==> src/rtl/hazard_sequencer.sv <==
// Pipeline hazard control for the 5-stage RV32I core: forwarding selects, load-use stalls,
// branch flushes, memory-wait freeze with sticky timeout halt, and a stall-cycle counter.
module hazard_sequencer #(
    parameter int TIMEOUT = 16,
    parameter int CNT_W   = 16
) (
    input  logic             i_Clk,
    input  logic             i_Reset,
    input  logic [4:0]       i_Rs1D,
    input  logic [4:0]       i_Rs2D,
    input  logic [4:0]       i_Rs1E,
    input  logic [4:0]       i_Rs2E,
    input  logic [4:0]       i_RdE,
    input  logic             i_LoadE,
    input  logic             i_PCSrcE,
    input  logic             i_RegWriteM,
    input  logic [4:0]       i_RdM,
    input  logic             i_RegWriteW,
    input  logic [4:0]       i_RdW,
    input  logic             i_MemReqM,
    input  logic             i_MemReadyM,
    output logic [1:0]       o_ForwardAE,
    output logic [1:0]       o_ForwardBE,
    output logic             o_StallF,
    output logic             o_StallD,
    output logic             o_StallE,
    output logic             o_StallM,
    output logic             o_FlushD,
    output logic             o_FlushE,
    output logic             o_FlushW,
    output logic             o_Halt,
    output logic [CNT_W-1:0] o_StallCycles,
    output logic [1:0]       o_State
);

    typedef enum logic [1:0] {
        ST_RUN   = 2'b00,
        ST_WAIT  = 2'b01,
        ST_ERROR = 2'b10
    } state_t;

    localparam logic [7:0]       WAIT_LAST = 8'(TIMEOUT - 1);
    localparam logic [CNT_W-1:0] CNT_MAX   = '1;

    state_t     state;
    logic [7:0] wait_cnt;
    logic       memwait;
    logic       load_use;

    // Writeback in M is newer than W, so it takes priority on a double match.
    function automatic logic [1:0] fwd_sel(input logic [4:0] rs);
        if (i_RegWriteM && (i_RdM != 5'd0) && (i_RdM == rs))
            return 2'b10;
        else if (i_RegWriteW && (i_RdW != 5'd0) && (i_RdW == rs))
            return 2'b01;
        else
            return 2'b00;
    endfunction

    assign memwait  = i_MemReqM & ~i_MemReadyM;
    assign load_use = i_LoadE & (i_RdE != 5'd0) & ((i_RdE == i_Rs1D) | (i_RdE == i_Rs2D));
    assign o_State  = state;

    always_comb begin
        o_ForwardAE = fwd_sel(i_Rs1E);
        o_ForwardBE = fwd_sel(i_Rs2E);
        o_StallF    = 1'b0;
        o_StallD    = 1'b0;
        o_StallE    = 1'b0;
        o_StallM    = 1'b0;
        o_FlushD    = 1'b0;
        o_FlushE    = 1'b0;
        o_FlushW    = 1'b0;
        // A freeze bubbles W so the held M instruction never writes back twice.
        if ((state == ST_ERROR) || memwait) begin
            o_StallF = 1'b1;
            o_StallD = 1'b1;
            o_StallE = 1'b1;
            o_StallM = 1'b1;
            o_FlushW = 1'b1;
        end else if (i_PCSrcE) begin
            o_FlushD = 1'b1;
            o_FlushE = 1'b1;
        end else if (load_use) begin
            o_StallF = 1'b1;
            o_StallD = 1'b1;
            o_FlushE = 1'b1;
        end
    end

    always_ff @(posedge i_Clk or negedge i_Reset) begin
        if (!i_Reset) begin
            state         <= ST_RUN;
            wait_cnt      <= 8'd0;
            o_Halt        <= 1'b0;
            o_StallCycles <= '0;
        end else begin
            if ((o_StallF || o_FlushE) && (o_StallCycles != CNT_MAX))
                o_StallCycles <= o_StallCycles + 1'b1;
            case (state)
                ST_RUN: begin
                    if (memwait) begin
                        state    <= ST_WAIT;
                        wait_cnt <= 8'd1;
                    end
                end
                ST_WAIT: begin
                    // A ready arriving on the timeout boundary still completes normally.
                    if (!memwait) begin
                        state    <= ST_RUN;
                        wait_cnt <= 8'd0;
                    end else if (wait_cnt == WAIT_LAST) begin
                        state  <= ST_ERROR;
                        o_Halt <= 1'b1;
                    end else begin
                        wait_cnt <= wait_cnt + 8'd1;
                    end
                end
                ST_ERROR: begin
                    state  <= ST_ERROR;
                    o_Halt <= 1'b1;
                end
                default: begin
                    state    <= ST_RUN;
                    wait_cnt <= 8'd0;
                end
            endcase
        end
    end

endmodule

==> config.mk <==
export PLATFORM = ihp-sg13g2
export DESIGN_NAME = hazard_sequencer
export DESIGN_NICKNAME = d
export VERILOG_FILES = /design/src/rtl/hazard_sequencer.sv
export SDC_FILE = /design/constraint.sdc
export NUM_CORES = 1
export LEC_CHECK = 0
export BUFFER_PORTS_ARGS = -buffer_cell sg13g2_buf_2
export CAP_MARGIN = 20
export CORE_MARGIN = 24
export CORE_UTILIZATION = 45
export DETAILED_ROUTE_END_ITERATION = 12
export PLACE_DENSITY = 0.82
export SYNTH_ARGS = -nofsm -noshare
export SYNTH_HDL_FRONTEND = slang
export SYNTH_SLANG_ARGS = --single-unit
==> constraint.sdc <==
create_clock -name i_Clk -period 2.2 [get_ports i_Clk]
set_input_delay 0.22 -clock i_Clk [delete_from_list [all_inputs] [get_ports i_Clk]]
set_output_delay 0.22 -clock i_Clk [all_outputs]
set_load 0.05 [all_outputs]
==> results of run 1 <==
-- worst min-delay path by stage --
stage                     cells after the start                    startpoint                            end  slack, ns
final                                         1                       i_Reset  o_StallCycles[10]$_DFFE_PN0P_       0.24
after floorplan                               2       wait_cnt[1]$_DFFE_PN0P_        wait_cnt[1]$_DFFE_PN0P_       0.28
after global routing                          1                       i_Reset  o_StallCycles[10]$_DFFE_PN0P_       0.24
after CTS                                     1                       i_Reset  o_StallCycles[10]$_DFFE_PN0P_       0.24
after global placement                        1  o_StallCycles[3]$_DFFE_PN0P_   o_StallCycles[3]$_DFFE_PN0P_       0.28
after detailed placement                      1  o_StallCycles[9]$_DFFE_PN0P_   o_StallCycles[9]$_DFFE_PN0P_       0.28
-- logic make-up after synthesis --
group | count (synthesis) | share of synthesized area
DFF | 27 | 0.423
AOI/OAI and AO/OA | 28 | 0.0882
buffers and inverters | 17 | 0.0377
and+or+nand+nor | 80 | 0.245
muxes | 1 | 0.00581
xor gates and xnor gates | 43 | 0.200
-- critical path: stages (launching register included) --
cell and delay, ns:
dfrbpq_1 0.23, nand4_1 0.28, nor4_2 0.27, a22oi_1 0.19, nand2b_2 0.06, buf_1 0.16
nor4_1 0.08, xor2_1 0.10
-- power breakdown --
part / internal [mW] / switching (mW)
Clock: 0.0854 / 0.0989
Sequential: 0.788 / 0.0605
Combinational: 0.150 / 0.290
Total: 1.02 / 0.449
-- cell usage in the layout, fill, tap and decap left out, types with 7 or more instances in the layout --
cell       n
o21ai_1   14
nor3_1     8
a21oi_1    7
buf_2     72
nor2_1    15
inv_1     13
dfrbpq_1  27
nand3_1   10
xnor2_1   13
xor2_1    30
nand2_1   11
-- per-stage QoR --
stage / setup WS (ns) / power, mW / utilization / hold WS (ns)
6_report: 0.695 / 1.47 / 0.582 / 0.238
3_3_place_gp: 0.789 / 1.30 / 0.571 / 0.280
2_1_floorplan: 0.371 / 1.15 / - / 0.281
5_1_grt: 0.573 / 1.54 / 0.582 / 0.237
4_1_cts: 0.688 / 1.48 / 0.582 / 0.235
3_5_place_dp: 0.708 / 1.30 / 0.571 / 0.283
-- state kept, by name, summed over array words and instances, names as in the netlist --
signal	count
wait_cnt	8
o_Halt	1
o_State	2
o_StallCycles	16
-- metal layers --
| layer | up-vias | GRT usage | part of all wire |
|---|---|---|---|
| Metal3 | 27 | 0.103 | 0.52 |
| Metal4 | 0 | 0 | 0.015 |
| Metal1 | 848 | - | - |
| Metal2 | 714 | 0.117 | 0.46 |
| Metal5 | - | 0 | 0 |
-- cell type report --
class                   instances  area (um^2)  share of cell area
clock buffers                   5         72.6              0.0189
clock inverters                 1         5.44             0.00142
inverters                      12         65.3              0.0170
multi-input cells             152         1680               0.439
flip-flops and latches         27         1320               0.345
repair buffers                 77          689               0.180
==> impl_metrics.yaml, run 1 <==
finish:
  final_nets: 318
  syn2layout_area_growth_pct: 22.9
  drive_gt1_frac: 0.296
  fin_area_um2: 3840
  antenna_cells: 0
  stdcell_count: 274
  fillerInstances: 342
critical_path:
  start_kind: "flop"
  reg2reg_slack_ns: 0.70
  critPathMaxFanout: 8
  end_kind: "flop"
  timing.rr.start: "o_StallCycles[1]$_DFFE_PN0P_"
  reg2regPathDepth: 7
  worst_ep_arrival_time_ns: 1.57
  required_ns: 2.27
  crit_path_start: "o_StallCycles[1]$_DFFE_PN0P_"
  endpoint: "o_StallCycles[6]$_DFFE_PN0P_"
  critPathKind: "reg -> reg"
  rr_endpoint: "o_StallCycles[6]$_DFFE_PN0P_"
clock_network:
  ctsRootBufferMaster: "buf_4"
  cts_hold_buf: 0
  cts.sinks: 27
  clk_pin_slew_worst_paths_ns: 0.05
  htreeDepth: 2
  cts_tree: "done"
  clock_latency_ns: 0.19
  numCtsBuffers: 5
  cts_resized: 0
  clockBufferDepth: 2
  postCtsSetupBuffers: 0
timing:
  worst_pin_slew_ns: 0.268
  setup_viol: 0
  rsz0062_at_grt: "no"
  fmax_ghz: 0.665
  slew_headroom: 0.893
  skew_ns: 0.00640
  drv_fanout: 0
  final_hold_viol_count: 0
  period_share: 0.684
  tns_ns: 0
  finalCriticalPeriod_ns: 1.50
  slew_violations: 0
grt:
  grt_max_degree: 9
  antenna_found_initial: 0
  grt_usage: 0.0549
  grt_pass1_wl_mm: 10.8
  grt-ovfl-total: 0
  grt_pass1_vias: 1708
drt:
  wire_per_inst_um: 25.1
  drcViolationCount: 0
  wl_mm: 6.88
  ant_nets: 0
  vias_per_cell: 5.80
  wl_metal4_um: 103
  drt_pass1_iterations: 4
  route.metal3.wl_mm: 3.58
  drt-metal2-wl_mm: 3.20
  first_iter_violations: 82
  vias: 1589
power_and_ir_drop:
  powerDensity_nw_per_um2: 384
  leakage_nw: 197
  ir_drop_v: 0.00314
place:
  post_dp_cell_area_um2: 3760
  port_buffers: 72
  place_congestion: 0.615
  detailed_place_hpwl_mm: 5.93
  dp.cells: 268
logic_synthesis:
  synth_seq_cells: 27
  ys_types: 27
  synth_common_cells: "30 x xor2_1, 27 x dfrbpq_1, 15 x nor2_1"
  yosys.area.top_type: "dfrbpq_1"
  synthTopCellsByArea: "dfrbpq_1 42%, xor2_1 14%, xnor2_1 6.0%"
  yosysWarningCount: 1
  avgSynthCellArea_um2: 15.9
  syn_nets: 239
  ys_seq_area_frac: 0.423
  synth_area_um2: 3120
  netlist_instances: 196
  yosysMostFrequentCell: "xor2_1"
  ys.flop_type: "dfrbpq_1"
  synth_top_area_share: 0.423
die:
  row_count: 21
  tap_cells: 0
  dieArea_um2: 17200
  start_util: 0.474
  fp.coreArea_um2: 6590
  die_x_um: 131
  io-pin-count: 73
  die_h_um: 131
job:
  cap_violations: 0
worst_hold_path:
  min_path_type: "in -> async"
outcome:
  status: "complete, no violations"
Power figures use the tool's default switching activity.
==> run 2: changes to the inputs <==
==> constraint.sdc (replaced) <==
create_clock -name i_Clk -period 1.5 [get_ports i_Clk]
set_input_delay 0.15 -clock i_Clk [delete_from_list [all_inputs] [get_ports i_Clk]]
set_output_delay 0.15 -clock i_Clk [all_outputs]
set_load 0.05 [all_outputs]
==> run 2 against run 1 <==
- global-route usage barely moved
- power rose by 48%
- combinational power is 50% higher
- first-iteration DRC count fell by 7.3%
- maximum frequency is 12% higher
- largest cell class unchanged
- highest routed layer unchanged
==> impl_metrics.yaml, run 2 (synthesis results as in run 1) <==
drt:
  wl_mm: 7.03
  drcViolationCount: 0
  wl_metal4_um: 71
  vias_per_cell: 5.77
  ant_nets: 0
  drt_pass1_iterations: 4
  route.metal3.wl_mm: 3.57
  drt-metal2-wl_mm: 3.39
  wire_per_inst_um: 25.5
  first_iter_violations: 76
  vias: 1592
critical_path:
  start_kind: "flop"
  critPathMaxFanout: 5
  critPathKind: "reg -> reg"
  worst_ep_arrival_time_ns: 1.42
  reg2regPathDepth: 7
  timing.rr.start: "o_StallCycles[1]$_DFFE_PN0P_"
  reg2reg_slack_ns: 0.16
  end_kind: "flop"
  required_ns: 1.58
  rr_endpoint: "o_StallCycles[12]$_DFFE_PN0P_"
grt:
  grt_usage: 0.0552
  antenna_found_initial: 0
  grt_pass1_vias: 1668
  grt-ovfl-total: 0
  grt_max_degree: 9
  grt_pass1_wl_mm: 10.7
timing:
  setup_viol: 0
  fmax_ghz: 0.745
  tns_ns: 0
  final_hold_viol_count: 0
  rsz0062_at_grt: "no"
  period_share: 0.894
  worst_pin_slew_ns: 0.243
  drv_fanout: 0
  slew_headroom: 0.903
  finalCriticalPeriod_ns: 1.34
  slew_violations: 0
  skew_ns: 0.00429
finish:
  final_nets: 320
  regMostFlops: "o_StallCycles"
  syn2layout_area_growth_pct: 24.4
  stdcell_count: 276
  final_cell_mix: "72 x buf_2, 30 x xor2_1, 27 x dfrbpq_1"
  antenna_cells: 0
  drive_gt1_frac: 0.304
  largest_register_ffs: 16
  layout_commonest_cell: "buf_2"
die:
  tap_cells: 0
  row_count: 21
  fp.coreArea_um2: 6590
  die_h_um: 131
  die_x_um: 131
  io-pin-count: 73
  start_util: 0.474
  dieArea_um2: 17200
power_and_ir_drop:
  powerDensity_nw_per_um2: 559
  leakage_nw: 189
  ir_drop_v: 0.00345
clock_network:
  htreeDepth: 2
  clk_pin_slew_worst_paths_ns: 0.05
  numCtsBuffers: 5
  cts_resized: 0
  cts.sinks: 27
  cts_hold_buf: 0
  cts_tree: "done"
  clock_latency_ns: 0.20
  ctsRootBufferMaster: "buf_4"
  clockBufferDepth: 2
  postCtsSetupBuffers: 0
place:
  place_congestion: 0.608
  port_buffers: 72
  dp.cells: 270
  detailed_place_hpwl_mm: 6.12
worst_hold_path:
  min_path_type: "in -> async"
outcome:
  status: "complete, no violations"
job:
  cap_violations: 0
[run 2: cell types whose count changed in the layout (fill, tap and decap cells not counted)]
cell / change
nor4_1: -3
buf_1: +2
nor4_2: +3
[run 2: power breakdown]
| part | internal, mW | switching (mW) | total, mW |
|---|---|---|---|
| logic | 0.223 | 0.437 | 0.660 |
| registers | 1.16 | 0.0866 | 1.24 |
| clock network | 0.125 | 0.147 | 0.272 |
[run 2: worst max-delay path by stage]
| stage | cells past startpoint | slack, ns | to | start |
|---|---|---|---|---|
| detailed placement | 7 | 0.15 | o_StallCycles[6]$_DFFE_PN0P_ | i_RdE[3] |
| global route | 7 | 0.05 | o_StallCycles[3]$_DFFE_PN0P_ | o_StallCycles[1]$_DFFE_PN0P_ |
| floorplan | 4 | -0.02 | o_ForwardAE[0] | i_RdM[2] |
| CTS | 7 | 0.17 | o_StallCycles[12]$_DFFE_PN0P_ | o_StallCycles[1]$_DFFE_PN0P_ |
| finish | 7 | 0.16 | o_StallCycles[12]$_DFFE_PN0P_ | o_StallCycles[1]$_DFFE_PN0P_ |
| global placement | 7 | 0.20 | o_StallCycles[12]$_DFFE_PN0P_ | o_StallCycles[1]$_DFFE_PN0P_ |
[run 2: layout make-up]
type / instances / area [um^2]
clock buffers: 5 / 72.6
fillers: 362 / 2710
multi-input cells: 152 / 1720
clock inverters: 1 / 5.44
flip-flops and latches: 27 / 1320
repair buffers: 79 / 704
inverters: 12 / 65.3
[run 2: critical path, cell delays in order (launching register included)]
cell	delay, ns
dfrbpq_1	0.23
nand4_1	0.18
buf_1	0.14
or2_1	0.18
nor3_2	0.12
nand3b_1	0.16
nor2_1	0.10
xor2_1	0.11
[run 2: stage by stage]
stage	utilization	hold slack [ns]	power, mW	area [um^2]	setup slack, ns
2_1_floorplan	-	0.247	1.69	3160	-0.0244
3_3_place_gp	0.578	0.277	1.91	3810	0.198
3_5_place_dp	0.578	0.282	1.92	3810	0.154
4_1_cts	0.590	0.154	2.19	3890	0.166
5_1_grt	0.590	0.153	2.26	3890	0.0527
6_report	0.590	0.158	2.17	3890	0.158
[run 2: routing by layer]
metal	track usage	share of wire
Metal2	0.127	0.48
Metal4	0	0.010
Metal5	0	0
Metal3	0.0968	0.51
==> run 3: changes to the inputs <==
--- a/config.mk
+++ b/config.mk
@@ -5,12 +5,12 @@
 export SDC_FILE = /design/constraint.sdc
 export NUM_CORES = 1
 export LEC_CHECK = 0
-export BUFFER_PORTS_ARGS = -buffer_cell sg13g2_buf_2
 export CAP_MARGIN = 20
 export CORE_MARGIN = 24
 export CORE_UTILIZATION = 45
 export DETAILED_ROUTE_END_ITERATION = 12
-export PLACE_DENSITY = 0.82
+export DONT_BUFFER_PORTS = 1
+export PLACE_DENSITY = 0.69
 export SYNTH_ARGS = -nofsm -noshare
 export SYNTH_HDL_FRONTEND = slang
 export SYNTH_SLANG_ARGS = --single-unit
==> run 3 against run 2 <==
- global-route usage is 0.33 points lower
- register-to-register slack better by 0.04 ns
- clock skew is 0.0014 ns higher
- sequential power is 3% lower
- first-iteration DRC count is 22% higher
- count of clock-buffer cells in the layout stayed put
- clock power is 2% higher
- critical path type unchanged
- final area is 12% lower
- critical path depth stayed put
- critical endpoint is now o_StallCycles[3]$_DFFE_PN0P_
- sequential cell count stayed put
==> impl_metrics.yaml, run 3 (synthesis results as in run 1) <==
place:
  port_buffers: 0
  place_congestion: 0.624
  detailed_place_hpwl_mm: 5.43
power_and_ir_drop:
  clock_power_share: 0.134
  internal-power_mw: 1.44
  powerDensity_nw_per_um2: 611
  pwr-share-seq: 0.576
  swShare: 0.306
  switching_power_uw: 636
  power_mw: 2.08
  leakage_nw: 209
  ir_drop_v: 0.00353
  p_comb_frac: 0.290
clock_network:
  cts_resized: 0
  clockBufferDepth: 2
  cts_hold_buf: 0
  clk_pin_slew_worst_paths_ns: 0.05
  htreeDepth: 2
  cts.sinks: 27
  postCtsSetupBuffers: 0
  cts_tree: "done"
  ctsRootBufferMaster: "buf_4"
  numCtsBuffers: 5
  clock_latency_ns: 0.20
timing:
  drv_fanout: 0
  final_hold_viol_count: 0
  period_share: 0.868
  fmax_ghz: 0.768
  skew_ns: 0.00569
  slew_headroom: 0.873
  finalCriticalPeriod_ns: 1.30
  rsz0062_at_grt: "no"
  worst_pin_slew_ns: 0.318
  tns_ns: 0
  setup_viol: 0
  whs_ns: 0.0491
  slew_violations: 0
die:
  dieArea_um2: 17200
  io-pin-count: 73
  die_x_um: 131
  row_count: 21
  tap_cells: 0
  die_h_um: 131
  start_util: 0.474
  fp.coreArea_um2: 6590
critical_path:
  reg2regPathDepth: 7
  timing.rr.start: "o_StallCycles[1]$_DFFE_PN0P_"
  path_cells: "nand4_1 -> nor4_2 -> a22oi_1 -> nand2b_2 -> buf_1 -> nor2_1 -> xor2_1"
  end_kind: "flop"
  worst_ep_arrival_time_ns: 1.38
  critical-path-top-delay-family: "simple AND/OR/NAND/NOR gates"
  reg2reg_slack_ns: 0.20
  critPathKind: "reg -> reg"
  required_ns: 1.58
  critPathMaxFanout: 7
  crit_slowest_cell: "nor4_2"
  cp_slowest_stage_delay_ns: 0.26
  start_kind: "flop"
  path_buf_inv: 1
  rr_endpoint: "o_StallCycles[3]$_DFFE_PN0P_"
grt:
  metal4_usage: 0
  grt_usage: 0.0519
  metal3_usage: 0.0920
  antenna_found_initial: 0
  grt_pass1_wl_mm: 10.0
  use_metal2: 0.118
  grt_max_degree: 28
  grt-ovfl-total: 0
  busiest_layer: "Metal2"
  grt_pass1_vias: 1495
drt:
  first_iter_violations: 93
  drcViolationCount: 0
  wl_metal4_um: 82
  ant_nets: 0
  wl_mm: 6.44
  route.metal3.wl_mm: 3.17
  drt_pass1_iterations: 4
  vias: 1362
  drt-metal2-wl_mm: 3.19
  vias_per_cell: 6.05
  wire_per_inst_um: 28.6
finish:
  final_cell_mix: "30 x xor2_1, 27 x dfrbpq_1, 24 x buf_1"
  antenna_cells: 0
  regMostFlops: "o_StallCycles"
  final_nets: 269
  syn2layout_area_growth_pct: 8.94
  drive_gt1_frac: 0.0711
  largest_register_ffs: 16
  layout_commonest_cell: "xor2_1"
worst_hold_path:
  min_path_type: "in -> async"
outcome:
  status: "complete, no violations"
job:
  cap_violations: 0
## run 3: final cells by class
type / instances / area (um^2)
flip-flops and latches: 27 / 1320
inverters: 12 / 65.3
clock buffers: 5 / 72.6
fillers: 401 / 3190
clock inverters: 1 / 5.44
repair buffers: 28 / 221
multi-input cells: 152 / 1720
## run 3: how the worst max path moves through the flow
stage,from,end,slack (ns),cells after the start
4_1_cts,o_StallCycles[1]$_DFFE_PN0P_,o_StallCycles[3]$_DFFE_PN0P_,0.19,7
3_3_place_gp,o_StallCycles[9]$_DFFE_PN0P_,o_StallCycles[3]$_DFFE_PN0P_,0.27,7
5_1_grt,o_StallCycles[1]$_DFFE_PN0P_,o_StallCycles[4]$_DFFE_PN0P_,0.08,7
3_5_place_dp,o_StallCycles[1]$_DFFE_PN0P_,o_StallCycles[3]$_DFFE_PN0P_,0.21,7
6_report,o_StallCycles[1]$_DFFE_PN0P_,o_StallCycles[3]$_DFFE_PN0P_,0.20,7
2_1_floorplan,i_RdM[2],o_ForwardAE[0],-0.02,4
## run 3: per-layer routing
metal	part of all wire	vias up
Metal3	0.49	10
Metal1	-	749
Metal2	0.49	603
Metal5	0	-
Metal4	0.013	0
## run 3: per-stage QoR
stage | cells | util | setup slack, ns | cell area [um^2]
6_report | 225 | 0.516 | 0.198 | 3400
5_1_grt | 225 | 0.516 | 0.0752 | 3400
4_1_cts | 225 | 0.516 | 0.193 | 3400
3_5_place_dp | 219 | 0.505 | 0.207 | 3330
3_3_place_gp | 219 | 0.505 | 0.271 | 3330
2_1_floorplan | 196 | - | -0.0244 | 3160
## run 3: power by group through the flow
stage / registers, mW / logic (mW) / clock network, mW
floorplan: 1.46 / 0.227 / 0
global placement: 1.21 / 0.606 / 0
detailed placement: 1.21 / 0.612 / 0
CTS: 1.20 / 0.614 / 0.283
global route: 1.21 / 0.659 / 0.312
finish: 1.20 / 0.604 / 0.278
